[config.mk]
export PLATFORM = ihp-sg13g2
export DESIGN_NAME = vga_display_sequencer
export DESIGN_NICKNAME = d
export VERILOG_FILES = /design/src/rtl/vga_seq_pkg.sv /design/src/rtl/vga_xy_counter.sv /design/src/rtl/vga_display_sequencer.sv
export SDC_FILE = /design/constraint.sdc
export NUM_CORES = 1
export LEC_CHECK = 0
export BUFFER_PORTS_ARGS = -buffer_cell sg13g2_buf_4
export CORE_MARGIN = 30
export CORE_UTILIZATION = 60
export CTS_CLUSTER_SIZE = 4
export DETAILED_ROUTE_END_ITERATION = 10
export PLACE_DENSITY = 0.85
export SYNTH_ARGS = -nofsm -noshare
export SYNTH_HDL_FRONTEND = slang
export SYNTH_SLANG_ARGS = --single-unit
[constraint.sdc]
create_clock -name VGA_CLK -period 2.3 [get_ports VGA_CLK]
set_input_delay 0.345 -clock VGA_CLK [delete_from_list [all_inputs] [get_ports VGA_CLK]]
set_output_delay 0.345 -clock VGA_CLK [all_outputs]
set_load 0.02 [all_outputs]
[src/rtl/vga_seq_pkg.sv]
// Shared definitions for the VGA display sequencer and its X/Y counter:
// FSM state encoding, default resolution, mode width and the mode-advance
// helper.
package vga_seq_pkg;

    localparam int unsigned COORD_W = 11;
    localparam int unsigned MODE_W  = 2;

    localparam logic [COORD_W-1:0] DISPLAY_X_DEF = 11'd1024;
    localparam logic [COORD_W-1:0] DISPLAY_Y_DEF = 11'd768;

    // Sequencer FSM encoding
    localparam logic [1:0] ST_IDLE   = 2'd0;
    localparam logic [1:0] ST_RUN    = 2'd1;
    localparam logic [1:0] ST_RESYNC = 2'd2;

    typedef logic [MODE_W-1:0] mode_t;

    // Next mode in round-robin order over num_modes modes
    function automatic mode_t next_mode(input mode_t m, input int unsigned num_modes);
        next_mode = ((32'(m) + 32'd1) >= num_modes) ? '0 : m + mode_t'(1);
    endfunction

endpackage

[src/rtl/vga_xy_counter.sv]
// Pixel X/Y counter driven by the active-video enable.
// PIX_VALID is the enable delayed one cycle; x/y describe the pixel presented
// while pix_valid=1 and advance after it. frame_start is registered together
// with the pixel it marks; frame_end_c flags the last pixel of a frame.
//
// Ports:
//   VGA_CLK, RST_N  clock, synchronous active-low reset
//   en_in           raw active-video enable
//   hold            suppress advancing (pixel presented this cycle is dropped)
//   clear           force the position back to (0,0)
//   pix_valid       registered en_in
//   x, y            current pixel position
//   frame_start     pix_valid at (0,0)
//   frame_end_c     pix_valid at the last pixel of the frame (combinational)
module vga_xy_counter
    import vga_seq_pkg::*;
#(
    parameter logic [10:0] P_DISPLAY_X = DISPLAY_X_DEF,
    parameter logic [10:0] P_DISPLAY_Y = DISPLAY_Y_DEF
) (
    input  logic        VGA_CLK,
    input  logic        RST_N,
    input  logic        en_in,
    input  logic        hold,
    input  logic        clear,
    output logic        pix_valid,
    output logic [10:0] x,
    output logic [10:0] y,
    output logic        frame_start,
    output logic        frame_end_c
);

    localparam logic [10:0] X_MAX = P_DISPLAY_X - 11'd1;
    localparam logic [10:0] Y_MAX = P_DISPLAY_Y - 11'd1;

    logic [10:0] x_nxt_c;
    logic [10:0] y_nxt_c;

    // Position after the current cycle
    always_comb begin
        x_nxt_c = x;
        y_nxt_c = y;
        if (clear) begin
            x_nxt_c = '0;
            y_nxt_c = '0;
        end else if (pix_valid && !hold) begin
            if (x == X_MAX) begin
                x_nxt_c = '0;
                y_nxt_c = (y == Y_MAX) ? 11'd0 : y + 11'd1;
            end else begin
                x_nxt_c = x + 11'd1;
            end
        end
    end

    assign frame_end_c = pix_valid && !hold && (x == X_MAX) && (y == Y_MAX);

    // frame_start is precomputed from the incoming enable so it lines up with the pixel
    always_ff @(posedge VGA_CLK) begin
        if (!RST_N) begin
            pix_valid   <= 1'b0;
            x           <= '0;
            y           <= '0;
            frame_start <= 1'b0;
        end else begin
            pix_valid   <= en_in;
            x           <= x_nxt_c;
            y           <= y_nxt_c;
            frame_start <= en_in && !clear && (x_nxt_c == 11'd0) && (y_nxt_c == 11'd0);
        end
    end

endmodule

[src/rtl/vga_display_sequencer.sv]
// VGA display sequencer: tracks the pixel position from the RGB-enable stream,
// selects the active pattern mode (switching only at frame boundaries) and
// resynchronises after an over-long enable gap inside a frame.
//
// Build option: define VGA_SEQ_AUTO_CYCLE_EN to include the frame counter and
// automatic mode cycling controlled by AUTO_EN; otherwise AUTO_EN is ignored.
//
// Ports:
//   VGA_CLK, RST_N   pixel clock, synchronous active-low reset
//   VGA_IF_RGBEN     active-video enable from the timing generator
//   MODE_REQ         one-cycle request to switch to MODE_REQ_SEL
//   MODE_REQ_SEL     requested mode
//   AUTO_EN          level enable for automatic mode cycling
//   CURRENT_X/Y      position of the pixel qualified by PIX_VALID
//   PIX_VALID        VGA_IF_RGBEN delayed by one cycle
//   FRAME_START      pulse with pixel (0,0)
//   MODE_SEL         active mode, constant within a frame
//   MODE_CHANGED     pulse on the cycle MODE_SEL takes a new value
//   SYNC_ERR         sticky gap-timeout flag, cleared by reset
module vga_display_sequencer
    import vga_seq_pkg::*;
#(
    parameter logic [10:0] P_DISPLAY_X   = DISPLAY_X_DEF,
    parameter logic [10:0] P_DISPLAY_Y   = DISPLAY_Y_DEF,
    parameter int unsigned P_NUM_MODES   = 4,
    parameter logic [7:0]  P_AUTO_FRAMES = 8'd60,
    parameter logic [15:0] P_GAP_TIMEOUT = 16'd2048
) (
    input  logic        VGA_CLK,
    input  logic        RST_N,
    input  logic        VGA_IF_RGBEN,
    input  logic        MODE_REQ,
    input  logic [1:0]  MODE_REQ_SEL,
    input  logic        AUTO_EN,
    output logic [10:0] CURRENT_X,
    output logic [10:0] CURRENT_Y,
    output logic        PIX_VALID,
    output logic        FRAME_START,
    output logic [1:0]  MODE_SEL,
    output logic        MODE_CHANGED,
    output logic        SYNC_ERR
);

    logic [1:0]  state;
    logic [1:0]  state_nxt_c;
    logic [15:0] gap_cnt;
    logic        gap_hit_c;
    logic        frame_end_c;
    logic        in_frame_c;
    mode_t       pending;
    logic        pend_v;
    logic        req_ok_c;
    logic        auto_due_c;
    mode_t       mode_nxt_c;

    vga_xy_counter #(
        .P_DISPLAY_X (P_DISPLAY_X),
        .P_DISPLAY_Y (P_DISPLAY_Y)
    ) u_xy (
        .VGA_CLK     (VGA_CLK),
        .RST_N       (RST_N),
        .en_in       (VGA_IF_RGBEN),
        .hold        (state == ST_RESYNC),
        .clear       (gap_hit_c),
        .pix_valid   (PIX_VALID),
        .x           (CURRENT_X),
        .y           (CURRENT_Y),
        .frame_start (FRAME_START),
        .frame_end_c (frame_end_c)
    );

    // Gaps only count inside a frame; blanking at (0,0) is normal
    assign in_frame_c = (CURRENT_X != 11'd0) || (CURRENT_Y != 11'd0);
    assign gap_hit_c  = (state == ST_RUN) && !PIX_VALID && in_frame_c
                        && (gap_cnt == P_GAP_TIMEOUT - 16'd1);

    // State register
    always_ff @(posedge VGA_CLK) begin
        if (!RST_N) state <= ST_IDLE;
        else        state <= state_nxt_c;
    end

    // Next-state logic
    always_comb begin
        state_nxt_c = state;
        case (state)
            ST_IDLE:   if (PIX_VALID) state_nxt_c = ST_RUN;
            ST_RUN:    if (gap_hit_c) state_nxt_c = ST_RESYNC;
            ST_RESYNC: state_nxt_c = ST_IDLE;
            default:   state_nxt_c = ST_IDLE;
        endcase
    end

    // Consecutive enable-low cycles inside a frame
    always_ff @(posedge VGA_CLK) begin
        if (!RST_N) begin
            gap_cnt <= '0;
        end else if ((state != ST_RUN) || PIX_VALID || gap_hit_c) begin
            gap_cnt <= '0;
        end else if (in_frame_c) begin
            gap_cnt <= gap_cnt + 16'd1;
        end
    end

    // Sticky resync indication
    always_ff @(posedge VGA_CLK) begin
        if (!RST_N)                 SYNC_ERR <= 1'b0;
        else if (state == ST_RESYNC) SYNC_ERR <= 1'b1;
    end

    assign req_ok_c = MODE_REQ && (32'(MODE_REQ_SEL) < P_NUM_MODES);

`ifdef VGA_SEQ_AUTO_CYCLE_EN
    logic [7:0] frame_cnt;

    assign auto_due_c = AUTO_EN && (frame_cnt == P_AUTO_FRAMES - 8'd1);

    // Frames shown in the current mode; restarts on any mode update
    always_ff @(posedge VGA_CLK) begin
        if (!RST_N || !AUTO_EN) begin
            frame_cnt <= '0;
        end else if (frame_end_c) begin
            if (pend_v || auto_due_c)         frame_cnt <= '0;
            else if (frame_cnt != P_AUTO_FRAMES) frame_cnt <= frame_cnt + 8'd1;
        end
    end
`else
    logic auto_en_unused;

    assign auto_en_unused = AUTO_EN;
    assign auto_due_c     = 1'b0;
`endif

    // Mode to take at the end of this cycle; a pending request beats auto-cycle
    always_comb begin
        mode_nxt_c = MODE_SEL;
        if (frame_end_c) begin
            if (pend_v)          mode_nxt_c = pending;
            else if (auto_due_c) mode_nxt_c = next_mode(MODE_SEL, P_NUM_MODES);
        end
    end

    // Mode register and request capture; a request on the boundary survives the update
    always_ff @(posedge VGA_CLK) begin
        if (!RST_N) begin
            MODE_SEL     <= '0;
            MODE_CHANGED <= 1'b0;
            pending      <= '0;
            pend_v       <= 1'b0;
        end else begin
            MODE_SEL     <= mode_nxt_c;
            MODE_CHANGED <= (mode_nxt_c != MODE_SEL);
            if (frame_end_c) pend_v <= 1'b0;
            if (req_ok_c) begin
                pending <= MODE_REQ_SEL;
                pend_v  <= 1'b1;
            end
        end
    end

endmodule
# Word level (Yosys, flattened, before mapping)
# Index checks and enable logic that the tools add are counted.
dict set report word_totals {
  reg_bits 49
  input_bits 7
  out_inout_bits 28
  elab_cells 61
}
dict set report classes {
  addsub 3
  n_eq_ne 9
  mux 14
  bitwise 1
  reduce_logical 23
}
# operator count
set ops {}
lappend ops {{two-way mux 11 bit} 7}
lappend ops {{adder 11 x 1 -> 11 bit (second input constant)} 2}
lappend ops {{equality test 11 x 10 -> 1 bit (second input constant)} 2}
lappend ops {{zero test 11 bit} 2}
lappend ops {{nonzero test 11 bit} 2}
lappend ops {{adder 16 x 1 -> 16 bit (second input constant)} 1}
lappend ops {{equality test 16 x 11 -> 1 bit (second input constant)} 1}
lappend ops {{logical AND 1 bit} 9}
lappend ops {{two-way mux 2 bit} 4}
lappend ops {{!= test 2 x 1 -> 1 bit (second input constant)} 2}
lappend ops {{one-hot mux 2 bit (2 select lines)} 1}
lappend ops {{zero test 1 bit} 3}
lappend ops {{logical OR 1 bit} 3}
lappend ops {{equality test 2 x 1 -> 1 bit (second input constant)} 1}
lappend ops {{equality test 2 bit (second input constant)} 1}
lappend ops {{zero test 2 bit} 1}
lappend ops {{two-way mux 1 bit} 2}
lappend ops {{!= test 2 bit} 1}
lappend ops {{!= test 2 bit (second input constant)} 1}
lappend ops {{AND reduction 2 bit} 1}
lappend ops {{nonzero test 2 bit} 1}
lappend ops {{OR reduction 2 bit} 1}
lappend ops {{NOT 1 bit} 1}

# Logic depth before layout (Yosys ltp)
# Gate-level depths: netlist (run 1).
dict set report logic_depth {
  depth_word 8
  ltp_mapped 9
  mapped_depth_nobuf 6
}

# Modules after synthesis
# Synthesis (run 1) repeated with hierarchy kept, for this count alone.
dict set report hier_totals {
  hier_cells 275
  hier_area_um2 4804.5
}
# mod n_inst cells_each area_per_inst_um2 seq_area_each_um2
set by_module_without_submodules {}
lappend by_module_without_submodules {vga_display_sequencer 1 140 2491.2 1224.7}
lappend by_module_without_submodules {vga_xy_counter 1 135 2313.3 1175.7}

# Least setup slack after synthesis (run 1)
# Ideal clock, no wire load.
dict set report synth_path {
  path_type {flip-flop to flip-flop}
  startpoint {register u_xy.x[0]}
  endpoint {register u_xy.frame_start}
  setup_time_ns 0.139
  arrival_ns 1.314
  required_ns 2.161
  path_slack_ns 0.848
  path_stages_with_launch 8
  n_path_buf 1
  synth_period_minus_slack_ns 1.452
  cell_sequence {dfrbpq_1 and2_1 nand4_1 buf_1 nor4_2 mux2_1 or2_1 nor4_1}
}
dict set report synth_via {
  elab_chain_len 8
  word_cells_on_any_way 18
  classes_between {add/sub (1); eq/ne (1); mux (6); reduce/logical (10)}
}
# element line_no
set synth_rtl {}
lappend synth_rtl {{from (decl)} vga_xy_counter.sv:27} ;# output logic [10:0] x,
lappend synth_rtl {{from (signal assigned)} vga_xy_counter.sv:67} ;# x <= x_nxt_c;
lappend synth_rtl {{branches (longest 7 deep; another with adder 11 x 1 -> 11 bit)} n/a}
lappend synth_rtl {{logical AND 1 bit (*)} vga_xy_counter.sv:69} ;# frame_start <= en_in && !clear && (x_nxt_c == 11'd0) && (y_nxt_c == 11'd0);
lappend synth_rtl {{to (signal assigned)} vga_xy_counter.sv:69}
lappend synth_rtl {{to (decl)} vga_xy_counter.sv:29} ;# output logic frame_start,
# Mark *: on every way between the ends.
# A chain may end at the register's enable or synchronous reset.

# Final worst setup path (run 1)
# Ends and elaborated chain as after synthesis.

==> results of run 1 <==
[sequential cells by signal, summed over array words and instances (netlist names)]
register,count
SYNC_ERR,1
gap_cnt,16
MODE_SEL,2
pend_v,1
MODE_CHANGED,1
u_xy.pix_valid,1
u_xy.frame_start,1
state,2
u_xy.y,11
u_xy.x,11
pending,2
[worst min-delay path, stage by stage]
cell and delay, ns:
sg13g2_buf_4 0.06, sg13g2_a21oi_1 0.04, sg13g2_nor2_1 0.03
[cells in the final DEF, fill, tap and decap left out]
cell and n:
sg13g2_tiehi 49, sg13g2_inv_1 19, sg13g2_a21o_1 1, sg13g2_nand2_1 25, sg13g2_buf_1 9, sg13g2_nand2_2 1
sg13g2_nand3_1 16, sg13g2_nor2_1 30, sg13g2_or2_1 1, sg13g2_a21oi_2 1, sg13g2_buf_4 42, sg13g2_nor2_2 10
sg13g2_and2_1 10, sg13g2_nor4_2 1, sg13g2_and3_1 4, sg13g2_or4_1 1, sg13g2_nor3_1 12, sg13g2_nand2b_1 4
sg13g2_xnor2_1 9, sg13g2_nand4_1 11, sg13g2_and4_1 4, sg13g2_xor2_1 28, sg13g2_mux2_1 4, sg13g2_nor4_1 7
sg13g2_o21ai_1 4, sg13g2_dfrbpq_1 49, sg13g2_nor2b_1 2, sg13g2_a21oi_1 8
[per-stage QoR]
step                power (mW)  cells  setup WS [ns]  hold slack (ns)
floorplan                 1.21    312          0.848            0.264
global placement          1.22    346          0.519            0.279
detailed placement        1.23    346          0.478            0.279
CTS                       1.56    362          0.454            0.271
global route              1.59    362          0.307            0.261
finish                    1.55    362          0.483            0.283
[power by group]
part	internal, mW	total (mW)	switching, mW
registers	1.16	1.16	0.00526
clock network	0.153	0.336	0.182
logic	0.0181	0.0476	0.0294
[kinds of logic after synthesis]
kind of cell | count (synthesis)
other | 1
XOR/XNOR | 37
buffers and inverters | 20
AO/OA/AOI/OAI | 14
multiplexers | 4
flip-flops | 49
AND/OR/NAND/NOR | 139
[final cells by class]
cell class | instances | area (µm²) | area share
inverter | 12 | 65.3 | 0.0118
clock buffer | 9 | 131 | 0.0235
multi-input combinational | 194 | 2010 | 0.363
timing repair buffer | 42 | 544 | 0.0981
sequential | 49 | 2400 | 0.433
tie | 49 | 356 | 0.0641
clock inverter | 7 | 38.1 | 0.00687
[layer usage]
layer	wire length, µm	vias up	GRT usage
Metal3	2730	26	0.0645
Metal1	-	1069	-
Metal2	4760	804	0.137
Metal4	112	0	0
Metal5	0	-	0
[final timing paths]
check / startpoint / end / cells after the start
min: MODE_REQ / pend_v / 3
min reg2reg: pend_v / MODE_CHANGED / 2
max reg2reg: u_xy.x[0] / u_xy.frame_start / 6
max: u_xy.x[0] / u_xy.frame_start / 6
==> results by stage, run 1 <==
Outcome:
- The flow ran to the end, and the final reports show no timing, DRC or antenna violations.

Synthesis:
- The area share of the largest cell type after synthesis is 0.521.
- The primary flip-flop cell chosen by synthesis mapping is sg13g2_dfrbpq_1.
- The count of different cell masters after synthesis is 30.
- For this run, the number of Yosys warnings is 1.
- Yosys attributes the largest share of cell area to sg13g2_dfrbpq_1 52%, sg13g2_xor2_1 8.8%, sg13g2_nor2_1 4.7%.
- Counting flops and latches in the post-synthesis netlist gives 49.
- The post-synthesis average cell area is 17.4 µm².
- sg13g2_dfrbpq_1 is the most common cell in the netlist.
- The netlist area before placement is 4600 µm².
- By area, the combinational part of the netlist is dominated by simple AND/OR/NAND/NOR gates.
- The XOR/XNOR share of the synthesized area is 0.117.
- The synthesized-area fraction occupied by ao, oa, aoi and oai cells is 0.0296.
- The cell count after synthesis came out at 264.
- The commonest cells after synthesis are 49 x sg13g2_dfrbpq_1, 30 x sg13g2_nor2_1, 28 x sg13g2_xor2_1, 25 x sg13g2_nand2_1, 16 x sg13g2_nand3_1.
- The biggest area contributor in the post-synthesis netlist is sg13g2_dfrbpq_1.
- Of the total synthesized cell area, the portion taken by AND, OR, NAND and NOR gates is 0.276.
- Of the post-synthesis cell area, the part taken by muxes is 0.0158.
- The sequential cell area fraction in the yosys report is 0.521.

Die:
- The core region is 7550 µm².
- The floorplan step set the die width to 148 µm.
- The die covers 21800 µm².
- The initial standard-cell utilization of the core is 0.609.
- During tapcell insertion the tool placed 0 well taps.
- From bottom edge to top edge, the die measures 148 µm.
- The initialized floorplan defines 23 standard-cell rows.
- In this run the count of I/O pins placed on the die edge is 35.

Route:
- Before antenna repair, the detailed router went through 4 iterations.
- Wires add up to 7600 µm.
- The starting DRC count in detailed routing is 104.
- The post-route antenna net violation count is 0.
- The routed layout has 1899 vias.
- The average via count per standard cell is 5.25.
- In the routed design, unresolved DRC markers number 0.
- Dividing the detail-routed wire length by the instance count gives 21.0 µm.

Timing:
- Setup total negative slack on the finished layout was measured at 0 ns.
- The final critical path time including I/O delays and setup is 1.82 ns.
- The number of endpoints with negative hold slack in the final report was 0.
- Dividing the final minimum period by the clock period gives 0.790.
- Setup repair after global routing left no endpoint under its margin.
- The count of final max-slew check failures was 0.
- Setup violations remaining at the end of the flow were counted as 0.
- The maximum clock frequency is 0.550 GHz.
- The max-slew headroom at the worst pin is 0.804.
- The actual transition at the worst max-transition pin is 0.491 ns.
- The clock skew is 0.00447 ns.
- The max-fanout violation count is 0.

Flow run:
- The max-capacitance violation count is 0.

Power:
- The power density normalized to cell area is 279 nW/µm².
- For this design the static power due to leakage is 148 nW.
- Across the VDD grid, the largest voltage drop is 1700 µV.

CTS:
- The clock tree synthesis step divided the H-tree into 3 levels.
- Hold repair after CTS inserted 0 buffers.
- After clock tree synthesis, the clock-pin slew on the worst setup and hold paths is 0.05 ns.
- The CTS buffer count is 9.
- TritonCTS built the clock tree.
- The tree is rooted in a sg13g2_buf_4.
- Post-CTS repair changed the size of 0 cells.
- After clock tree synthesis, the setup repair step added 0 buffers.
- The clock passes through at most 2 buffers.
- The clock reaches the later pin of the worst-skew pair after 0.23 ns.
- Counting every sink on the clock net gives 49.

Worst setup path:
- The delay of the slowest cell on the worst path is 0.43 ns.
- The highest-delay cell along the critical path is sg13g2_nand4_1.
- The number of buffers and inverters on the critical path is 0.
- The type of element capturing the critical path is a flip-flop.
- The worst setup path is of the reg2reg kind.
- In this run the worst path has a maximum fanout of 8.
- The setup check on the worst reg-to-reg path leaves a slack of 0.48 ns.
- The dominant delay contributor by cell family on the critical path is simple AND/OR/NAND/NOR gates.
- The critical path launch point type is a flip-flop.
- The signal on the critical path passes through and2_1 -> nand4_1 -> nor4_2 -> mux2_1 -> or2_1 -> nor4_1.
- At the worst endpoint, the required time is 2.39 ns.
- The critical path arrival is 1.91 ns.

Final layout:
- The filler cell count is 364.
- Of the cells placed in the final design, the portion with a size suffix greater than 1 is 0.152.
- Once layout is complete, the utilization of the core stands at 0.735.
- The final-stage net count is 364.
- The synthesis-to-finish area growth is 20.5%.
- The total inserted antenna cells is 0.
- The post-route standard cell area excluding fillers is 5550 µm².

Place:
- Once detailed placement completed, the half-perimeter wirelength came to 6120 µm.
- The post-placement cell area is 5380 µm².
- The count of buffers inserted at the top-level ports is 33.
- The weighted congestion reported at the end of routability-driven placement is 0.492.

GRT:
- The wire length of the first global-routing pass is 11800 µm.
- Entering global routing, the biggest net connects 9 pins.
- The initial antenna violation count is 0.
- Global routing finished with a remaining overflow of 0.
- The via count of the first global-routing pass came to 1924.
- The overall fraction of global-route tracks in use is 0.0482.

Hold path:
- The type of the tightest min-delay check is in2reg.
Power figures use the tool's default switching activity.
==> run 2: changes to the inputs <==
--- a/config.mk
+++ b/config.mk
@@ -7,10 +7,10 @@
 export LEC_CHECK = 0
 export BUFFER_PORTS_ARGS = -buffer_cell sg13g2_buf_4
 export CORE_MARGIN = 30
-export CORE_UTILIZATION = 60
+export CORE_UTILIZATION = 57
 export CTS_CLUSTER_SIZE = 4
 export DETAILED_ROUTE_END_ITERATION = 10
-export PLACE_DENSITY = 0.85
+export PLACE_DENSITY = 0.81
 export SYNTH_ARGS = -nofsm -noshare
 export SYNTH_HDL_FRONTEND = slang
 export SYNTH_SLANG_ARGS = --single-unit
==> constraint.sdc (replaced) <==
create_clock -name VGA_CLK -period 1.85 [get_ports VGA_CLK]
set_input_delay 0.2775 -clock VGA_CLK [delete_from_list [all_inputs] [get_ports VGA_CLK]]
set_output_delay 0.2775 -clock VGA_CLK [all_outputs]
set_load 0.02 [all_outputs]
==> run 2 against run 1 <==
Net effect:
- combinational power grew 27%
- die area grew 3.1%
- design area is 0.65% higher
- sequential share of layout area fell by 0.28 points
- global-route usage about the same
- register-to-register slack got worse by 0.26 ns
- via count increased by 1.2%
- critical path depth grew 1
- non-clock buffer count is 4 higher
- routed wire length rose by 1.9%
==> results by stage, run 2 (synthesis gave the netlist of run 1 again) <==
Die:
- The initial standard-cell utilization of the core came to 0.593 (-0.0164).
- The number of well taps is 0 (unchanged).
- The count of boundary I/O pins came to 35 (unchanged).
- The height of the chip is 150 µm (+1.5%).
- The area enclosed by the die boundary is 22500 µm² (+3.1%).
- The placement row count is 23 (unchanged).
- The horizontal die dimension is 150 µm (+1.5%).
- The area of the placeable core is 7760 µm² (+2.8%).

Timing:
- The max-slew headroom at the worst pin is 0.837 (+0.0335).
- The number of endpoints with negative hold slack in the final report is 0 (unchanged).
- The maximum clock frequency was 0.614 GHz (+12%).
- The count of final max-slew check failures is 0 (unchanged).
- The share of the clock period used by the worst path came to 0.880 (+0.0898).
- The worst setup margin was 0.222 ns (-0.261 ns).
- The max-fanout violation count was 0 (unchanged).
- The final setup violation count is 0 (unchanged).
- The total negative slack for setup checks was 0 ns (unchanged).
- The actual transition at the worst max-transition pin is 0.408 ns (-0.0839 ns).
- Setup repair after global routing left no endpoint under its margin.
- The final hold slack is 0.191 ns (-0.0920 ns).
- The clock skew is 0.00433 ns (-0.000139 ns).
- The final critical path time including I/O delays and setup is 1.63 ns (-0.189 ns).

Route:
- The starting DRC count in detailed routing is 137 (+32%).
- The DRC violation count after routing is 0 (unchanged).
- The average via count per standard cell is 5.25 (+0.11%).
- The length of routed wiring on Metal2 is 4770 µm (+0.34%).
- The post-route antenna net violation count is 0 (unchanged).
- After detailed routing, no signal wire sits above Metal4.
- The Metal3 layer wire length in the routed design came to 2850 µm (+4.4%).
- The total length of routed Metal4 wires is 117 µm (+4.5%).
- The number of vias after detailed routing is 1922 (+1.2%).
- The average routed wire per standard cell came to 21.1 µm (+0.77%).
- The number of search-and-repair iterations in the first detailed-routing pass is 4 (unchanged).
- The sum of routed wire length over all layers was 7740 µm (+1.9%).

CTS:
- The clock-pin transition on the worst setup and hold timing paths is 0.05 ns (about the same).
- The buffer cell driving the clock tree root is sg13g2_buf_4.
- The cts-stage hold buffer count was 0 (unchanged).
- The total setup buffers inserted after CTS came to 0 (unchanged).
- The maximum clock path buffer count is 2 (unchanged).
- The number of gates resized after cts is 0 (unchanged).
- The CTS buffer count is 9 (unchanged).
- The count of H-tree levels built during CTS was 3 (unchanged).
- The insertion delay of the later-clocked pin in the worst-skew pair is 0.23 ns (about the same).
- The TritonCTS clock tree is done.
- The total number of clock tree sinks is 49 (unchanged).

Final layout:
- The total inserted antenna cells is 0 (unchanged).
- The synthesis-to-finish area growth is 21.3%.
- The core utilization of the finished layout is 0.719 (-0.0151).
- Ranked by flip-flop count, first place goes to gap_cnt.
- The flip-flop count of the largest register, all copies and words added is 16 (unchanged).
- The largest registers in the layout are gap_cnt (16), u_xy.x (11), u_xy.y (11).
- The filler cell count is 366 (+0.55%).
- The post-layout instance count excluding filler cells is 366 (+1.1%).
- The final-stage net count was 368 (+1.1%).
- The fraction of layout instances using a drive strength above 1 is 0.161 (+0.00927).
- Leaving out fill and tap cells, the most frequent cells in the layout are 49 x sg13g2_dfrbpq_1, 49 x sg13g2_tiehi, 42 x sg13g2_buf_4, 30 x sg13g2_nor2_1, 28 x sg13g2_xor2_1.

Worst setup path:
- The data required time at the worst endpoint is 1.95 ns (-0.44 ns).
- The dominant delay contributor by cell family on the critical path is simple AND/OR/NAND/NOR gates.
- The number of stages on the worst setup path is 7 (+1).
- STA classifies the critical path startpoint as a flip-flop.
- The slowest stage of the critical path is the sg13g2_and4_1 cell.
- Traced cell by cell, the critical path runs through nor4_1 -> and4_1 -> a21oi_2 -> nand4_1 -> nand3_1 -> buf_2 -> nor2_1.
- STA classifies the critical path endpoint as a flip-flop.
- The endpoint identified for the worst register-to-register timing path is gap_cnt[4].
- The number of cells on the worst reg-to-reg path is 7 (+1).
- The setup slack on the worst flop-to-flop path was 0.22 ns (-0.26 ns).
- The critical path arrival is 1.73 ns (-0.18 ns).
- The worst setup path endpoint is gap_cnt[4].
- The most critical setup path has its startpoint at u_xy.y[3].
- The startpoint-to-endpoint class of the critical path is reg2reg.
- The launching point of the worst reg2reg path is u_xy.y[3].
- The worst path buffer plus inverter count is 1 (+1).
- The delay of the slowest cell on the worst path is 0.27 ns (-0.16 ns).
- The highest net fanout along the worst path was 7 (-1).

GRT:
- The leftover overflow at the end of global routing was 0 (unchanged).
- The via count of the first global-routing pass is 1969 (+2.3%).
- The overall fraction of global-route tracks in use was 0.0482 (about the same).
- The wire length of the first global-routing pass is 12100 µm (+2.4%).
- The initial antenna violation count is 0 (unchanged).
- The largest net degree at the start of global routing came to 9 (unchanged).

Power:
- The power density normalized to cell area is 346 nW/µm² (+24%).
- The worst vdd rail ir drop came to 2970 µV (+75%).
- The leakage power is 164 nW (+11%).

Place:
- The pre-CTS setup slack is 0.271 ns (-0.208 ns).
- The weighted congestion reported at the end of routability-driven placement came to 0.490 (-0.41%).
- The detailed-placement wirelength estimate is 6260 µm (+2.3%).
- The count of buffers inserted at the top-level ports came to 33 (unchanged).
- The number of instances in the placed design is 350 (+1.2%).

Outcome:
- The run finished with clean final reports.

Hold path:
- The min-delay analysis places its worst path in the category in2reg.

Flow run:
- The max-capacitance violation count is 0 (unchanged).
## run 2: cell types whose count changed in the layout (fill, tap and decap cells not counted), sizes merged
| cell | change |
|---|---|
| buf | +4 |
## run 2: worst min path at each step
| stage | endpoint | depth (start not counted) | slack (ns) | startpoint |
|---|---|---|---|---|
| finish | SYNC_ERR | 3 | 0.19 | RST_N |
| CTS | SYNC_ERR | 3 | 0.18 | RST_N |
| floorplan | state[0] | 1 | 0.26 | state[1] |
| global route | SYNC_ERR | 3 | 0.18 | RST_N |
| detailed placement | MODE_CHANGED | 2 | 0.28 | pend_v |
| global placement | MODE_CHANGED | 2 | 0.28 | pend_v |
## run 2: metal layers
metal / GRT usage / vias to the layer above
Metal1: - / 1069
Metal2: 0.135 / 829
Metal3: 0.0653 / 24
Metal4: 0.00103 / 0
Metal5: 0 / -
## run 2: where the power goes
part,total [mW],internal [mW],switching (mW)
logic,0.0604,0.0230,0.0374
clock network,0.424,0.191,0.233
registers,1.45,1.44,0.00638
total,1.93,1.65,0.277
## run 2: worst min-delay path: stages
cell	delay, ns
sg13g2_buf_4	0.06
sg13g2_nand2_1	0.03
sg13g2_inv_1	0.02
## run 2: cell type report
type                    instances  area, µm²  area share
inverters                      12       65.3      0.0117
flip-flops and latches         49       2400       0.430
clock inverters                 7       38.1     0.00682
repair buffers                 46        581       0.104
tie cells                      49        356      0.0637
multi-input cells             194       2010       0.361
clock buffers                   9        131      0.0234
## run 2: through the flow
| step | instance area, µm² | power [mW] |
|---|---|---|
| 2_1_floorplan | 4950 | 1.51 |
| 6_report | 5580 | 1.93 |
| 4_1_cts | 5580 | 1.94 |
| 3_5_place_dp | 5420 | 1.52 |
| 5_1_grt | 5580 | 1.98 |
| 3_3_place_gp | 5420 | 1.52 |
==> run 3: changes to the inputs <==
--- a/config.mk
+++ b/config.mk
@@ -7,10 +7,10 @@
 export LEC_CHECK = 0
 export BUFFER_PORTS_ARGS = -buffer_cell sg13g2_buf_4
 export CORE_MARGIN = 30
-export CORE_UTILIZATION = 57
+export CORE_UTILIZATION = 52
 export CTS_CLUSTER_SIZE = 4
 export DETAILED_ROUTE_END_ITERATION = 10
-export PLACE_DENSITY = 0.81
+export PLACE_DENSITY = 0.78
 export SYNTH_ARGS = -nofsm -noshare
 export SYNTH_HDL_FRONTEND = slang
 export SYNTH_SLANG_ARGS = --single-unit
==> constraint.sdc (replaced) <==
create_clock -name VGA_CLK -period 1.4 [get_ports VGA_CLK]
set_input_delay 0.21 -clock VGA_CLK [delete_from_list [all_inputs] [get_ports VGA_CLK]]
set_output_delay 0.21 -clock VGA_CLK [all_outputs]
set_load 0.02 [all_outputs]
==> run 3 against run 2 <==
Net effect:
- design area rose by 5.7%
- power rose by 33%
- maximum frequency rose by 22%
- first-iteration DRC count fell by 22%
- combinational power rose by 48%
- critical path depth did not move
- clock power rose by 32%
- worst setup slack got worse by 0.16 ns
- non-clock buffer count rose by 34
- cell count rose by 9.3%
- via count rose by 5.0%
- critical path type unchanged
- critical endpoint is now u_xy.frame_start
- largest cell class unchanged
==> results by stage, run 3 (synthesis gave the netlist of run 1 again) <==
Timing:
- The max-fanout violation count came to 0 (unchanged).
- The count of final max-slew check failures is 0 (unchanged).
- The maximum clock frequency is 0.750 GHz (+22%).
- The final hold slack is 0.139 ns (-0.0524 ns).
- The final setup violation count is 0 (unchanged).
- The share of the clock period used by the worst path is 0.953 (+0.0729).
- Setup repair after global routing could not meet its margin everywhere.
- The max-slew headroom at the worst pin was 0.920 (+0.0828).
- The worst setup margin is 0.0660 ns (-0.156 ns).
- The actual transition at the worst max-transition pin is 0.200 ns (-0.208 ns).
- The number of endpoints with negative hold slack in the final report is 0 (unchanged).
- The clock skew is 0.00448 ns (+0.000157 ns).
- The final critical path time including I/O delays and setup was 1.33 ns (-0.294 ns).
- The total negative slack for setup checks came to 0 ns (unchanged).

Worst setup path:
- The worst register-to-register path ends at u_xy.frame_start.
- STA classifies the critical path startpoint as a flip-flop.
- The type of element capturing the critical path is a flip-flop.
- The setup slack on the worst flop-to-flop path came to 0.07 ns (-0.16 ns).
- On the critical path, the stage with the largest delay is an instance of sg13g2_dfrbpq_1.
- The number of stages on the worst setup path is 7 (unchanged).
- The worst setup path endpoint is u_xy.frame_start.
- The worst path buffer plus inverter count is 1 (unchanged).
- The startpoint identified for the worst register-to-register timing path is u_xy.x[3].
- The critical path goes through and2_1 -> nand4_1 -> buf_2 -> nor4_2 -> mux2_1 -> or2_1 -> nor4_1.
- The data required time at the worst endpoint is 1.49 ns (-0.46 ns).
- The dominant delay contributor by cell family on the critical path is simple AND/OR/NAND/NOR gates.
- The critical path starts at u_xy.x[3].
- The delay of the slowest cell on the worst path was 0.23 ns (-0.04 ns).
- The critical path is of the reg2reg type.
- The number of cells on the worst reg-to-reg path was 7 (unchanged).
- The critical path arrival was 1.43 ns (-0.30 ns).
- The highest net fanout along the worst path is 7 (unchanged).

Die:
- The area enclosed by the die boundary is 23700 µm² (+5.7%).
- The number of well taps came to 0 (unchanged).
- The placement row count came to 24 (+4.3%).
- The count of boundary I/O pins is 35 (unchanged).
- The height of the chip came to 154 µm (+2.8%).
- The initial standard-cell utilization of the core is 0.542 (-0.0509).
- The area of the placeable core is 8490 µm² (+9.4%).
- The horizontal die dimension was 154 µm (+2.8%).

Final layout:
- In the final layout, the registers with the most flip-flops are gap_cnt (16), u_xy.x (11), u_xy.y (11).
- The register containing the most flip-flops in the final layout is gap_cnt.
- The fraction of layout instances using a drive strength above 1 came to 0.175 (+0.0138).
- The final-stage net count is 402 (+9.2%).
- The synthesis-to-finish area growth is 28.2%.
- In the layout the commonest cells are 49 x sg13g2_tiehi, 47 x sg13g2_dfrbpq_1, 46 x sg13g2_buf_4, 39 x sg13g2_buf_1, 30 x sg13g2_nor2_1.
- The flip-flop count of the largest register, all copies and words added was 16 (unchanged).
- Leaving out fill and tap cells, the most frequent cell in the layout is sg13g2_tiehi.
- The total inserted antenna cells is 0 (unchanged).

Route:
- The DRC violation count after routing was 0 (unchanged).
- The sum of routed wire length over all layers was 7980 µm (+3.1%).
- The average via count per standard cell was 5.05 (-3.9%).
- The starting DRC count in detailed routing is 107 (-22%).
- The number of search-and-repair iterations in the first detailed-routing pass is 4 (unchanged).
- The average routed wire per standard cell is 19.9 µm (-5.7%).
- The post-route antenna net violation count is 0 (unchanged).
- The number of vias after detailed routing is 2019 (+5.0%).

GRT:
- The initial antenna violation count was 0 (unchanged).
- The leftover overflow at the end of global routing was 0 (unchanged).
- The overall fraction of global-route tracks in use is 0.0457 (-0.00247).
- The via count of the first global-routing pass came to 2058 (+4.5%).
- The wire length of the first global-routing pass is 12300 µm (+1.5%).
- The largest net degree at the start of global routing was 9 (unchanged).

CTS:
- The clock-pin transition on the worst setup and hold timing paths is 0.05 ns (about the same).
- The cts-stage hold buffer count came to 0 (unchanged).
- The total number of clock tree sinks was 49 (unchanged).
- The CTS buffer count is 9 (unchanged).
- The maximum clock path buffer count was 2 (unchanged).
- The count of H-tree levels built during CTS is 3 (unchanged).
- The buffer cell driving the clock tree root is sg13g2_buf_4.
- The TritonCTS clock tree is done.
- The insertion delay of the later-clocked pin in the worst-skew pair is 0.23 ns (about the same).

Place:
- The pre-CTS setup slack is 0.0287 ns (-0.242 ns).
- The count of buffers inserted at the top-level ports is 33 (unchanged).
- The detailed-placement wirelength estimate is 6410 µm (+2.4%).
- The weighted congestion reported at the end of routability-driven placement is 0.494 (+0.71%).

Outcome:
- The run finished with clean final reports.

Hold path:
- The path class of the tightest hold or removal check is in2reg.
- The number of cells on the worst hold path is 3 (unchanged).
- The source of the worst hold timing path is RST_N.

Flow run:
- The max-capacitance violation count is 0 (unchanged).

Power:
- The power density normalized to cell area is 433 nW/µm² (+25%).
- The worst vdd rail ir drop is 4430 µV (+49%).
- The leakage power is 189 nW (+15%).
[run 3: cell type report]
type / count / area, µm²
fill: 422 / 2590
sequential: 49 / 2400
multi-input combinational: 194 / 2050
timing repair buffer: 80 / 856
tie: 49 / 356
clock buffer: 9 / 131
inverter: 12 / 65.3
clock inverter: 7 / 38.1
[run 3: how the worst min path moves through the flow]
stage                   end  slack [ns]
5_1_grt            SYNC_ERR        0.11
4_1_cts            SYNC_ERR        0.12
3_5_place_dp       state[0]        0.28
3_3_place_gp   MODE_CHANGED        0.28
6_report           SYNC_ERR        0.14
2_1_floorplan      state[0]        0.26
[run 3: worst min-delay path, cell delays in order]
cell and delay [ns]:
sg13g2_buf_4 0.07, sg13g2_nand2_1 0.03, sg13g2_inv_1 0.02
[run 3: where the power goes]
group          switching [mW]  total (mW)  internal, mW
clock                   0.307       0.559         0.252
sequential            0.00808        1.91          1.90
combinational          0.0518      0.0893        0.0374
total                   0.367        2.56          2.19
[run 3: repair_timing]
| action | 4_1_cts | 5_1_grt |
|---|---|---|
| resized for setup | 0 | 9 |
| setup buffers | 0 | 4 |
| setup endpoints to repair | 0 | 36 |
[run 3: metal layers]
layer	track usage	wire [µm]
Metal2	0.128	4850
Metal3	0.0620	2920
Metal4	0.000953	206
Metal5	0	0
[run 3: per-stage QoR]
stage	utilization	total power [mW]	cells	instance area [µm²]
6_report	0.695	2.56	400	5900
5_1_grt	0.695	2.64	400	5900
4_1_cts	0.687	2.58	396	5830
3_5_place_dp	0.667	2.02	380	5660
3_3_place_gp	0.667	2.02	380	5660
2_1_floorplan	-	1.99	312	4960
